<file path="src/rtl/add_sub_seq_ctrl_if.sv">
// Requester-side handshake and operand bundle for add_sub_seq_ctrl.
// The master drives the request and operands. The slave returns status and the result.
interface add_sub_seq_ctrl_if #(
    parameter int unsigned WIDTH = 16
) ();
    logic             start;
    logic             M;
    logic [WIDTH-1:0] a;
    logic [WIDTH-1:0] b;
    logic             busy;
    logic             done;
    logic [WIDTH-1:0] result;
    logic             c_out;
    logic             ovf;

    modport master (
        output start, M, a, b,
        input  busy, done, result, c_out, ovf
    );

    modport slave (
        input  start, M, a, b,
        output busy, done, result, c_out, ovf
    );
endinterface

</file>
<file path="src/rtl/ripple_carry_add_and_sub_4bit_d.sv">
// 4-bit ripple-carry adder/subtractor slice: sum = a + (b ^ {4{M}}) + c_in.
// When M=1 and c_in=1 the slice computes a - b.
module ripple_carry_add_and_sub_4bit_d (
    input  logic [3:0] a,
    input  logic [3:0] b,
    input  logic       c_in,
    input  logic       M,
    output logic [3:0] sum,
    output logic       c_out
);
    logic [3:0] bx;
    logic [4:0] c;

    always_comb begin
        bx   = b ^ {4{M}};
        c    = '0;
        c[0] = c_in;
        sum  = '0;
        for (int i = 0; i < 4; i++) begin
            sum[i]   = a[i] ^ bx[i] ^ c[i];
            c[i + 1] = (a[i] & bx[i]) | (c[i] & (a[i] ^ bx[i]));
        end
        c_out = c[4];
    end
endmodule

</file>
<file path="src/rtl/add_sub_seq_ctrl.sv">
// Sequential WIDTH-bit add/subtract controller that time-shares one 4-bit slice,
// processing one nibble per clock, LSB first, with a start/busy/done handshake.
module add_sub_seq_ctrl #(
    parameter int unsigned WIDTH = 16  // multiple of 4, at least 4
) (
    input logic                 clk,
    input logic                 rst_n,
    add_sub_seq_ctrl_if.slave   bus
);
    localparam int unsigned NIB = WIDTH / 4;
    localparam int unsigned IW  = (NIB > 1) ? $clog2(NIB) : 1;

    typedef enum logic [1:0] {StIdle, StRun, StDone} state_e;

    state_e           state;
    logic [IW-1:0]    idx;
    logic             cy;
    logic [WIDTH-1:0] op_a;
    logic [WIDTH-1:0] op_b;
    logic             op_m;
    logic [WIDTH-1:0] result;
    logic             c_out;
    logic             ovf;
    logic             busy;
    logic             done;

    logic [3:0]       sl_a;
    logic [3:0]       sl_b;
    logic [3:0]       sl_sum;
    logic             sl_co;

    always_comb begin
        sl_a = op_a[4*idx +: 4];
        sl_b = op_b[4*idx +: 4];
    end

    ripple_carry_add_and_sub_4bit_d u_slice (
        .a     (sl_a),
        .b     (sl_b),
        .c_in  (cy),
        .M     (op_m),
        .sum   (sl_sum),
        .c_out (sl_co)
    );

    always_ff @(posedge clk) begin
        if (!rst_n) begin
            state  <= StIdle;
            idx    <= '0;
            cy     <= 1'b0;
            op_a   <= '0;
            op_b   <= '0;
            op_m   <= 1'b0;
            result <= '0;
            c_out  <= 1'b0;
            ovf    <= 1'b0;
            busy   <= 1'b0;
            done   <= 1'b0;
        end else begin
            unique case (state)
                StIdle: begin
                    if (bus.start) begin
                        op_a   <= bus.a;
                        op_b   <= bus.b;
                        op_m   <= bus.M;
                        idx    <= '0;
                        cy     <= bus.M;  // subtract is a + ~b + 1
                        result <= '0;
                        c_out  <= 1'b0;
                        ovf    <= 1'b0;
                        busy   <= 1'b1;
                        state  <= StRun;
                    end
                end
                StRun: begin
                    result[4*idx +: 4] <= sl_sum;
                    cy                 <= sl_co;
                    idx                <= idx + 1'b1;
                    if (idx == IW'(NIB - 1)) begin
                        c_out <= sl_co;
                        // Same effective operand signs, result sign differs.
                        ovf   <= (op_a[WIDTH-1] == (op_b[WIDTH-1] ^ op_m)) &&
                                 (sl_sum[3] != op_a[WIDTH-1]);
                        busy  <= 1'b0;
                        done  <= 1'b1;
                        state <= StDone;
                    end
                end
                StDone: begin
                    done  <= 1'b0;
                    state <= StIdle;
                end
                default: state <= StIdle;
            endcase
        end
    end

    assign bus.busy   = busy;
    assign bus.done   = done;
    assign bus.result = result;
    assign bus.c_out  = c_out;
    assign bus.ovf    = ovf;
endmodule

</file>
<file path="src/flat_wrapper.sv">
// flat-port wrapper written by rule: the top's interface ports become plain ports
module add_sub_seq_ctrl_flat 
#(
    parameter int unsigned WIDTH = 16                              
)
  (clk, rst_n, bus_start, bus_M, bus_a, bus_b, bus_busy, bus_done, bus_result, bus_c_out, bus_ovf);
  add_sub_seq_ctrl_if #(.WIDTH(WIDTH)) bus_i ();
  input logic clk;
  input logic rst_n;
  input wire logic [$bits(bus_i.start)-1:0] bus_start;
  input wire logic [$bits(bus_i.M)-1:0] bus_M;
  input wire logic [$bits(bus_i.a)-1:0] bus_a;
  input wire logic [$bits(bus_i.b)-1:0] bus_b;
  output wire logic [$bits(bus_i.busy)-1:0] bus_busy;
  output wire logic [$bits(bus_i.done)-1:0] bus_done;
  output wire logic [$bits(bus_i.result)-1:0] bus_result;
  output wire logic [$bits(bus_i.c_out)-1:0] bus_c_out;
  output wire logic [$bits(bus_i.ovf)-1:0] bus_ovf;
  assign bus_i.start = bus_start;
  assign bus_i.M = bus_M;
  assign bus_i.a = bus_a;
  assign bus_i.b = bus_b;
  assign bus_busy = bus_i.busy;
  assign bus_done = bus_i.done;
  assign bus_result = bus_i.result;
  assign bus_c_out = bus_i.c_out;
  assign bus_ovf = bus_i.ovf;
  add_sub_seq_ctrl #(.WIDTH(WIDTH)) u_core (.clk(clk), .rst_n(rst_n), .bus(bus_i));
endmodule
</file>
<file path="config.mk">
export PLATFORM = asap7
export DESIGN_NAME = add_sub_seq_ctrl_flat
export DESIGN_NICKNAME = d
export VERILOG_FILES = /design/src/rtl/add_sub_seq_ctrl_if.sv /design/src/rtl/ripple_carry_add_and_sub_4bit_d.sv /design/src/rtl/add_sub_seq_ctrl.sv /design/src/flat_wrapper.sv
export SDC_FILE = /design/constraint.sdc
export NUM_CORES = 1
export LEC_CHECK = 0
export ABC_AREA = 1
export BUFFER_PORTS_ARGS = -buffer_cell BUFx2_ASAP7_75t_R
export CAP_MARGIN = 20
export CORE_UTILIZATION = 48
export CORNER = WC
export DETAILED_ROUTE_END_ITERATION = 7
export HOLD_SLACK_MARGIN = 10.0
export PLACE_DENSITY = 0.71
export SETUP_SLACK_MARGIN = 10.0
export SYNTH_ARGS = -nofsm -noshare
export SYNTH_HDL_FRONTEND = slang
export SYNTH_SLANG_ARGS = --single-unit
</file>
<file path="constraint.sdc">
# times in ps, capacitances in fF
create_clock -name clk -period 1193 [get_ports clk]
set_clock_uncertainty 5 [all_clocks]
set_input_delay 119.3 -clock clk [delete_from_list [all_inputs] [get_ports clk]]
set_output_delay 119.3 -clock clk [all_outputs]
set_load 2 [all_outputs]
</file>
== Word level (Yosys, flattened, before mapping) ==
Cells that the tools add are included.
Cells by class
  add/sub/neg operators: 2
  eq/ne operators: 7
  shift operators: 4
  multiplexer cells: 20
  bitwise gates (word level): 22
  reductions and logical operators: 9
Operators with widths (count)
  4-bit negation with 34-bit output: 1
  4-bit by 34-bit variable shift with 16-bit output, first input constant: 1
  4-bit by 34-bit variable part select with 16-bit output: 1
  16-bit case mux with 2 select lines: 1
  16-bit by 5-bit variable part select with 4-bit output: 2
  16-bit bitwise mux: 1
  16-bit two-way mux: 1
  1-bit case mux with 2 select lines: 5
  1-bit bitwise XOR: 9
  1-bit AND: 8
  2-bit case mux with 2 select lines: 2
  2-bit AND reduction: 4
  1-bit two-way mux: 7
  2-bit two-way mux: 3
  2-bit equality test, second input constant: 2
  1-bit OR: 4
  2-bit nonzero test: 2
  4-bit bitwise XOR: 1
  3-bit AND reduction: 1
  2-bit by 1-bit adder with 2-bit output, second input constant: 1
  2-bit by 1-bit equality test with 1-bit output, second input constant: 1
  2-bit logical NOT: 1
  2-bit by 1-bit inequality test with 1-bit output, second input constant: 1
  2-bit inequality test, second input constant: 1
  3 further kinds: 3
Storage, ports and cells
  register bits: 58
  input port bits: 36
  output and inout port bits: 20
  word-level logic and storage cells: 75

== Depth between registers and ports, before layout ==
Gate-level depths: netlist (run 1).
  word-level depth: 14
  gate-level depth with buffers: 17
  gate-level depth less buffers: 15

== By module ==
From an unflattened synthesis (run 1), not the netlist that was laid out.
Unflattened totals
  cells, all modules: 307
  area total of the unflattened synthesis: 42.530 sq um
Modules (own cells, without submodules)
  add_sub_seq_ctrl: times used 1, cells each 293, area an instance 40.751 sq um, seq. area each 16.913 sq um
  ripple_carry_add_and_sub_4bit_d: times used 1, cells each 14, area an instance 1.779 sq um, seq. area each 0.000 sq um

== Worst setup path after synthesis (run 1) ==
No wires, ideal clock.
  path type: register to register
  start: register u_core.idx[0]
  end: register u_core.ovf, in the netlist u_core.bus.ovf
  library setup time: 30.0 ps
  data arrival time: 685.0 ps
  setup slack: 473.0 ps
  cell stages (with the launch flop): 18
  path buffers: 2
  path through: DFFHQNx1 > BUFx6f > INVx2 > BUFx3 > NOR2x1 > OAI21x1 > NAND2x1 > XOR2x2 > FAx1 > INVx1 > FAx1 > FAx1 > FAx1 > INVx1 > OR2x2 > NAND2x1 > NAND3x1 > NAND2x2
Between the ends
  cells in the longest elaborated chain, start to end: 14
RTL lines
  start, declared: RTL line add_sub_seq_ctrl.sv:16  | logic [IW-1:0] idx;
  start signal, assigned: RTL line add_sub_seq_ctrl.sv:78  | idx <= idx + 1'b1;
  16-bit by 5-bit variable part select with 4-bit output: RTL line add_sub_seq_ctrl.sv:34  | sl_b = op_b[4*idx +: 4];
  4-bit bitwise XOR: RTL line ripple_carry_add_and_sub_4bit_d.sv:15  | bx = b ^ {4{M}};
  1-bit bitwise XOR: RTL line ripple_carry_add_and_sub_4bit_d.sv:21  | c[i + 1] = (a[i] & bx[i]) | (c[i] & (a[i] ^ bx[i]));
  1-bit AND: RTL line ripple_carry_add_and_sub_4bit_d.sv:21
  1-bit OR: RTL line ripple_carry_add_and_sub_4bit_d.sv:21
  1-bit AND: RTL line ripple_carry_add_and_sub_4bit_d.sv:21
  1-bit OR: RTL line ripple_carry_add_and_sub_4bit_d.sv:21
  1-bit AND: RTL line ripple_carry_add_and_sub_4bit_d.sv:21
  1-bit OR: RTL line ripple_carry_add_and_sub_4bit_d.sv:21
  1-bit bitwise XOR: RTL line ripple_carry_add_and_sub_4bit_d.sv:20  | sum[i] = a[i] ^ bx[i] ^ c[i];
  1-bit inequality test: RTL line add_sub_seq_ctrl.sv:83  | (sl_sum[3] != op_a[WIDTH-1]);
  1-bit logical AND: RTL line add_sub_seq_ctrl.sv:82  | ovf <= (op_a[WIDTH-1] == (op_b[WIDTH-1] ^ op_m)) &&
  1-bit two-way mux: RTL line add_sub_seq_ctrl.sv:79  | if (idx == IW'(NIB - 1)) begin
  1-bit case mux with 2 select lines: RTL line add_sub_seq_ctrl.sv:60  | unique case (state)
  end signal, assigned: RTL line add_sub_seq_ctrl.sv:82
  end, declared: RTL line add_sub_seq_ctrl.sv:23  | logic ovf;
Several ways; a longest one is shown, not always the timed one. The select of a mux whose other input is x is not followed.
A chain may end at the register's enable or synchronous reset.

== Worst setup path after layout (run 1) ==
Same ends and word-level chain as after synthesis.

==> results of run 1 <==
-- worst register-to-register path: stages, from the launching register on --
cell and delay (ps):
DFFHQNx1 187, INVx2 102, NOR2x1 42, INVx1 45, OA22x2 52, NAND2x1 24
FAx1 32, INVx1 26, FAx1 39, FAx1 57, FAx1 139, INVx1 56
OR2x2 49, NAND2x1 22, NAND3x1 23, NAND2x2 19
-- cells in the mapped netlist, drive strengths merged --
cell type | count | area, um2
AND2 | 2 | 0.175
NOR3 | 1 | 0.292
OR3 | 16 | 1.40
AO21 | 2 | 0.175
BUF | 19 | 1.91
XNOR2 | 1 | 0.160
NAND2 | 27 | 2.54
INV | 36 | 1.75
AND3 | 1 | 0.204
OR2 | 1 | 0.0875
NAND3 | 13 | 2.08
AOI21 | 51 | 5.95
OR4 | 2 | 0.204
OA21 | 35 | 3.57
FA | 4 | 0.816
AND4 | 1 | 0.102
NOR2 | 23 | 2.13
DFFHQN | 58 | 16.9
OAI21 | 11 | 1.28
XOR2 | 5 | 0.802
AOI211 | 1 | 0.175
OA22 | 6 | 0.875
-- worst paths after layout --
| path | to | depth (start not counted) | start | slack [ps] |
|---|---|---|---|---|
| hold / removal | u_core.op_b[1] | 2 | bus_b[1] | 51 |
| hold reg to reg | u_core.bus.result[13] | 3 | u_core.bus.result[13] | 91 |
| setup reg to reg | u_core.bus.ovf | 15 | u_core.idx[0] | 249 |
| setup / recovery | u_core.bus.ovf | 15 | u_core.idx[0] | 249 |
-- cells by family (layout without fill, tap and decap cells) --
logic type	Yosys count	count (layout)
xor gates and xnor gates	6	6
and+or+nand+nor	87	87
adders and majority gates	4	4
AOI/OAI and AO/OA	106	106
DFF	58	58
buffers and inverters	55	108
-- per-layer routing --
layer | GRT usage | vias to the layer above
M6 | 0 | 0
M2 | 0.162 | 1402
M7 | 0 | -
M3 | 0.120 | 107
M5 | 0.0316 | 0
M1 | - | 1134
M4 | 0.0326 | 38
-- layout make-up --
class                   instances  area [um2]  share of cell area
inverters                      36        1.76              0.0357
repair buffers                 57        4.16              0.0840
well taps                      70        2.04              0.0413
multi-input cells             203        23.0               0.465
clock buffers                  15        1.57              0.0318
flip-flops and latches         58        16.9               0.342
-- power by group through the flow --
stage | Sequential [uW] | Clock, uW | Combinational [uW]
after floorplan | 53.1 | 0 | 22.0
after global placement | 54.0 | 0 | 24.4
final | 52.2 | 32.6 | 24.5
after CTS | 52.2 | 32.9 | 24.6
after global routing | 52.4 | 34.5 | 25.8
after detailed placement | 54.0 | 0 | 24.6
-- metrics by stage --
step	util	hold slack, ps
after CTS	0.551	48.0
after global placement	0.533	92.5
after detailed placement	0.533	92.2
final	0.551	50.6
after floorplan	-	89.5
after global routing	0.551	39.3
-- flip-flops by register name (all words and copies together) (netlist names) --
signal             flops
u_core.bus.result     16
u_core.op_a           16
u_core.op_b           16
u_core.idx             2
u_core.state           2
u_core.bus.busy        1
u_core.bus.c_out       1
u_core.bus.done        1
u_core.bus.ovf         1
u_core.cy              1
u_core.op_m            1
==> reports/qor.yml, run 1 <==
outcome: "finished clean"
layout.nets: 405
yosys.area_share.simple: 0.211
grt-ovfl-total: 0
grt_use_total: 0.0698
pwr-share-seq: 0.477
grt_max_degree: 48
synthXorXnorAreaFrac: 0.0221
crit_path_frequent_cell: "FAx1"
rsz0062_at_grt: "false"
grt_pass1_wl_um: 1210
start_util: 0.485
wl_um: 700
drv_cap: 0
place.gp.congestion: 0.545
syn-cell-area_um2: 43.6
worst-path-buf-inv: 4
seq_area_frac_synth: 0.388
fin_crit_ps: 944
cts-root-buf: "BUFx2"
end_kind: "flip-flop"
m3_length_um: 301
max_freq_mhz: 1060
dpl.hpwl_um: 525
worstPathMaxFanout: 15
synth_seq_cells: 58
worstPathArrival_ps: 1007
critical_path.top_delay_family: "adder cells"
path_clk_slew_ps: 46
drt_iter0_markers: 86
synth_fp_nets: 356
drive_gt1_frac: 0.366
cp_slowest_cell: "DFFHQNx1"
power.internal_uw: 76.6
clkLatencyLatePin_ps: 92
die_area_um2: 133
port_buffers: 55
cts_sinks: 58
synth_compound_area_frac: 0.276
synthToLayoutAreaGrowth_pct: 13.5
path_class: "reg -> reg"
synth_warnings: 1
drc: 0
vias: 2681
hold_buffers: 0
grt_pass1_vias: 2726
post-place-ws_ps: 258
relSlewSlack: 0.231
tritoncts: "built"
netlist-cell-type-count: 31
switchingPower_uw: 32.1
layout_commonest_cell: "BUFx2"
finalPower_uw: 109
place_inst: 424
ir_drop_uv: 584
worst_ep_required_time_ps: 1257
cts_max_level: 3
p_leak_uw: 0.568
critPathMaxStageDelay_ps: 187
pwr-share-clk: 0.299
top_layer: "M5"
first_pass_iters: 4
synthAdderAreaFrac: 0.0187
via_per_inst: 6.11
finalInstanceArea_um2: 49.5
slew_violations: 0
post_cts_resized: 0
wl_m2_um: 304
dr_wl_m4_um: 62
powerDensity_nw_per_um2: 2210
wl_per_cell_um: 1.59
setup_tns_ps: 0
layout.cells.non_filler: 439
num-fill-cells: 512
setup_viol: 0
coreArea_um2: 89.8
final_antenna_net_count: 0
hp-class: "in -> reg"
combPwrFrac: 0.224
cts-buffers-inserted: 9
hold_viol: 0
postSynthAreaPerCell_um2: 0.138
netlist_instances: 316
swShare: 0.294
path_cells: "INVx2 -> NOR2x1 -> INVx1 -> OA22x2 -> NAND2x1 -> FAx1 -> INVx1 -> FAx1 -> FAx1 -> FAx1 -> INVx1 -> OR2x2 -> NAND2x1 -> NAND3x1 -> NAND2x2"
antennaDiodeCount: 0
dpl_cell_area_um2: 47.9
die-width_um: 11.5
postCtsSetupRepairBufs: 0
synth_comb_area_leader: "compound AO/OA/AOI/OAI gates"
finalCritPeriodShare: 0.791
num_rows: 35
pin_count: 56
setup_ws_ps: 249
start_kind: "flip-flop"
clockBufferDepth: 2
final_cell_mix: "BUFx2 (67), DFFHQNx1 (58), AOI21x1 (51), OA21x2 (35), INVx1 (30)"
tightestPinTransition_ps: 246
die_h_um: 11.5
Power figures use the tool's default switching activity.
==> run 2: changes to the inputs <==
- clock period: 1193 -> 895 ps (I/O delays scaled with it)
==> reports/qor.yml, run 2 (synthesized netlist as in run 1, its figures left out) <==
outcome: "finished clean"
worstPathMaxFanout: 8  # -7
first_pass_iters: 4  # unchanged
final_cell_mix: "BUFx2 (72), DFFHQNx1 (58), AOI21x1 (51), OA21x2 (35), INVx1 (30)"
grt_max_degree: 59  # +23%
pin_count: 56  # unchanged
cts_sinks: 58  # unchanged
port_buffers: 55  # unchanged
worst_ep_required_time_ps: 960  # -297 ps
layout.nets: 411  # +1.5%
slew_violations: 0  # unchanged
drive_gt1_frac: 0.378  # +0.0118
clkLatencyLatePin_ps: 94  # about the same
dpl.hpwl_um: 539  # +2.6%
grt-ovfl-total: 0  # unchanged
grt_pass1_vias: 2640  # -3.2%
antennaDiodeCount: 0  # unchanged
drt_iter0_markers: 100  # +16%
tightestPinTransition_ps: 229  # -17.0 ps
p_leak_uw: 0.584  # +2.9%
timing.hold.ws_ps: 19.8  # -30.8 ps
postCtsSetupRepairBufs: 0  # unchanged
coreArea_um2: 89.8  # unchanged
num-fill-cells: 491  # -4.1%
final_antenna_net_count: 0  # unchanged
die_h_um: 11.5  # unchanged
layout_commonest_cell: "BUFx2"
clockBufferDepth: 2  # unchanged
relSlewSlack: 0.284  # +0.0532
finalCritPeriodShare: 0.854  # +0.0626
critPathMaxStageDelay_ps: 106  # -81 ps
hold_viol: 0  # unchanged
powerDensity_nw_per_um2: 3090  # +40%
cts-buffers-inserted: 9  # unchanged
rrSetupSlack_ps: 131  # -118 ps
die-width_um: 11.5  # unchanged
cts_max_level: 3  # unchanged
drv_cap: 0  # unchanged
path_cells: "BUFx2 -> AND2x2 -> INVx1 -> OA22x2 -> NAND2x1 -> FAx1 -> INVx1 -> FAx1 -> FAx1 -> FAx1 -> BUFx2 -> INVx1 -> OR2x2 -> NAND2x1 -> NAND3x1 -> NAND2x2"
path_class: "reg -> reg"
rsz0062_at_grt: "false"
grt_use_total: 0.0692  # -0.000603
fin_crit_ps: 764  # -180 ps
setup_tns_ps: 0  # unchanged
synthToLayoutAreaGrowth_pct: 15.5
largest_registers: "u_core.bus.result x16, u_core.op_a x16, u_core.op_b x16"
grt_pass1_wl_um: 1190  # -2.0%
crit_path_frequent_cell: "FAx1"
wl_um: 702  # +0.29%
place.gp.congestion: 0.556  # +2.1%
die_area_um2: 133  # unchanged
start_util: 0.485  # unchanged
num_rows: 35  # unchanged
tritoncts: "built"
wl_per_cell_um: 1.57  # -1.3%
end_kind: "flip-flop"
hp-class: "in -> reg"
setup_viol: 0  # unchanged
drc: 0  # unchanged
cp_slowest_cell: "DFFHQNx1"
ir_drop_uv: 1010  # +73%
vias: 2731  # +1.9%
start_kind: "flip-flop"
max_freq_mhz: 1310  # +24%
worstPathArrival_ps: 829  # -178 ps
cts-root-buf: "BUFx2"
post_cts_resized: 0  # unchanged
multi_input_area_um2: 23.0  # unchanged
regArea_um2: 16.9  # unchanged
path_clk_slew_ps: 48  # +2 ps
via_per_inst: 6.12  # +0.27%
## run 2: cell count changes in the layout (fill, tap and decap cells not counted)
cell	delta
BUFx2	+5
BUFx24	+1
INVx3	+1
## run 2: final timing paths
check                         from                     to  cells past startpoint
min                      bus_a[12]        u_core.op_a[12]                      2
max reg2reg          u_core.idx[1]         u_core.bus.ovf                     16
min reg2reg  u_core.bus.result[15]  u_core.bus.result[15]                      3
max                  u_core.idx[1]         u_core.bus.ovf                     16
## run 2: final cells by class
cell class                 instances  share of cell area
sequential                        58               0.336
tap                               70              0.0405
multi-input combinational        203               0.457
inverter                          36              0.0350
clock buffer                      15              0.0385
timing repair buffer              63              0.0912
clock inverter                     1             0.00145
## run 2: per-stage QoR
step / total power [uW] / util / worst slack [ps] / cell area, um2 / std cells
detailed placement: 105 / 0.536 / 138 / 48.1 / 427
CTS: 156 / 0.558 / 129 / 50.1 / 443
floorplan: 99.9 / - / 175 / 43.6 / 316
global placement: 105 / 0.536 / 158 / 48.1 / 427
finish: 156 / 0.561 / 131 / 50.3 / 446
global route: 161 / 0.561 / 96.3 / 50.3 / 446
## run 2: worst max-delay path, delay by kind of cell (launching register included)
kind	cells	cell delay (ps)
DFF	1	106
and+or+nand+nor	6	179
adders and majority gates	4	198
buffers and inverters	5	200
AOI/OAI and AO/OA	1	50
## run 2: timing repair
item                                    in CTS  in global routing
hold buffers                                 0                  3
hold endpoints to repair                     0                  3
endpoints found under the setup margin       0                  0
## run 2: where the power goes
part	internal [uW]	switching, uW
Combinational	14.5	18.8
Clock	31.1	22.1
Sequential	65.3	3.34
## run 2: layer usage
metal	track usage	routed length [um]	up-vias
M1	-	-	1147
M6	0	0	0
M5	0.0322	33	0
M7	0	0	-
M4	0.0302	58	39
M2	0.163	304	1436
M3	0.117	305	109
==> run 3: changes to the inputs <==
- CORE_UTILIZATION: 48 -> 57
- PLACE_DENSITY: 0.71 -> 0.82
==> reports/qor.yml, run 3 (synthesized netlist as in run 1, its figures left out) <==
rr_endpoint: "u_core.bus.ovf"
outcome: "finished clean"
grt_max_degree: 54  # -8.5%
regArea_um2: 16.9  # unchanged
cts-root-buf: "BUFx2"
rrSetupSlack_ps: 143  # +12 ps
num-fill-cells: 421  # -14%
coreArea_um2: 75.1  # -16%
die_h_um: 10.7  # -6.8%
relSlewSlack: 0.212  # -0.0716
m3_length_um: 315  # +3.3%
min_path_cells: 2  # unchanged
worstHoldStart: "bus_b[8]"
grt_pass1_vias: 2659  # +0.72%
hp-class: "in -> reg"
pin_count: 56  # unchanged
tightestPinTransition_ps: 252  # +22.9 ps
max_freq_mhz: 1330  # +1.6%
end_kind: "flip-flop"
place.gp.congestion: 0.554  # -0.27%
postCtsSetupRepairBufs: 0  # unchanged
fin_crit_ps: 752  # -12.0 ps
cts_max_level: 3  # unchanged
drive_gt1_frac: 0.384  # +0.00655
grt_pass1_wl_um: 1160  # -2.3%
dr_wl_m4_um: 60  # +3.4%
powerDensity_nw_per_um2: 2920  # -5.4%
hold_end: "u_core.op_b[8]"
vias: 2765  # +1.2%
drt_iter0_markers: 61  # -39%
layout_commonest_cell: "BUFx2"
worstPathMaxFanout: 12  # +4
worst_ep_required_time_ps: 958  # -2 ps
port_buffers: 55  # unchanged
clkLatencyLatePin_ps: 92  # about the same
finalPower_uw: 146  # -5.9%
grt-ovfl-total: 0  # unchanged
layout.cells.non_filler: 444  # -0.45%
die_area_um2: 115  # -13%
drc: 0  # unchanged
finalCritPeriodShare: 0.840  # -0.0134
final_antenna_net_count: 0  # unchanged
wl_per_cell_um: 1.57  # -0.27%
slew_violations: 0  # unchanged
p_leak_uw: 0.578  # -0.99%
start_kind: "flip-flop"
rsz0062_at_grt: "false"
drv_cap: 0  # unchanged
tritoncts: "built"
place_inst: 421  # -1.4%
clockBufferDepth: 2  # unchanged
ir_drop_uv: 890  # -12%
first_pass_iters: 4  # unchanged
largest_registers: "u_core.bus.result x16, u_core.op_a x16, u_core.op_b x16"
final_core_util: 0.667  # +0.106
hold_viol: 0  # unchanged
setup_tns_ps: 0  # unchanged
worstPathArrival_ps: 815  # -14 ps
grt_use_total: 0.0808  # +0.0116
multi_input_area_um2: 23.0  # unchanged
die-width_um: 10.7  # -6.8%
path_clk_slew_ps: 47  # about the same
reg2regPathDepth: 16  # unchanged
reg2reg_from: "u_core.idx[0]"
path_class: "reg -> reg"
num_rows: 32  # -8.6%
layout.nets: 415  # +0.97%
final_cell_mix: "BUFx2 (78), DFFHQNx1 (58), AOI21x1 (51), OA21x2 (35), INVx1 (30)"
wl_m2_um: 283  # -6.9%
cts_sinks: 58  # unchanged
cts-buffers-inserted: 9  # unchanged
start_util: 0.580  # +0.0950
dpl.hpwl_um: 532  # -1.2%
synthToLayoutAreaGrowth_pct: 14.8
setup_viol: 0  # unchanged
post_cts_resized: 0  # unchanged
wl_um: 697  # -0.71%
antennaDiodeCount: 0  # unchanged
crit_start: "u_core.idx[0]"
via_per_inst: 6.23  # +1.7%
-- run 3: routing by layer --
layer	GRT usage	up-vias	share of wire
M5	0.0391	0	0.053
M2	0.184	1449	0.41
M1	-	1156	-
M6	0	0	0
M3	0.142	124	0.45
M4	0.0366	36	0.086
M7	0	-	0
-- run 3: timing repair --
item | 4_1_cts | 5_1_grt
hold buffers | 0 | 7
hold endpoints to repair | 0 | 7
setup endpoints to repair | 0 | 0
-- run 3: how the worst max path moves through the flow --
stage / end / slack [ps] / cells past startpoint
2_1_floorplan: u_core.bus.ovf / 175 / 17
3_3_place_gp: u_core.bus.ovf / 169 / 16
3_5_place_dp: u_core.bus.ovf / 150 / 16
4_1_cts: u_core.bus.ovf / 142 / 16
5_1_grt: u_core.bus.ovf / 115 / 16
6_report: u_core.bus.ovf / 143 / 16
-- run 3: area by class of cell --
type                    instances  area share
inverters                      36      0.0352
flip-flops and latches         58       0.338
well taps                      64      0.0373
repair buffers                 67      0.0978
multi-input cells             203       0.460
clock buffers                  16      0.0320
-- run 3: power by group --
part	total [uW]	switching [uW]	internal [uW]	leakage (uW)
Combinational	34.1	19.0	14.7	0.395
Sequential	68.9	3.37	65.4	0.157
Clock	43.4	20.5	22.9	0.0259
Total	146	42.9	103	0.578
-- run 3: worst max-delay path, stage by stage (launching register included) --
cell,delay (ps)
DFFHQNx1,107
INVx2,62
NOR2x1,39
INVx1,47
OA22x2,49
NAND2x1,20
FAx1,36
INVx1,27
FAx1,48
FAx1,50
FAx1,60
BUFx2,46
INVx1,25
OR2x2,41
NAND2x1,24
NAND3x1,24
NAND2x2,18
-- run 3: through the flow --
step                      hold slack [ps]  cell area [um2]  setup slack, ps
after floorplan                      89.5             43.6              175
after global placement               92.2             48.0              169
after detailed placement             93.3             48.0              150
after CTS                            18.5             49.6              142
after global routing                 11.3             50.1              115
final                                21.4             50.1              143
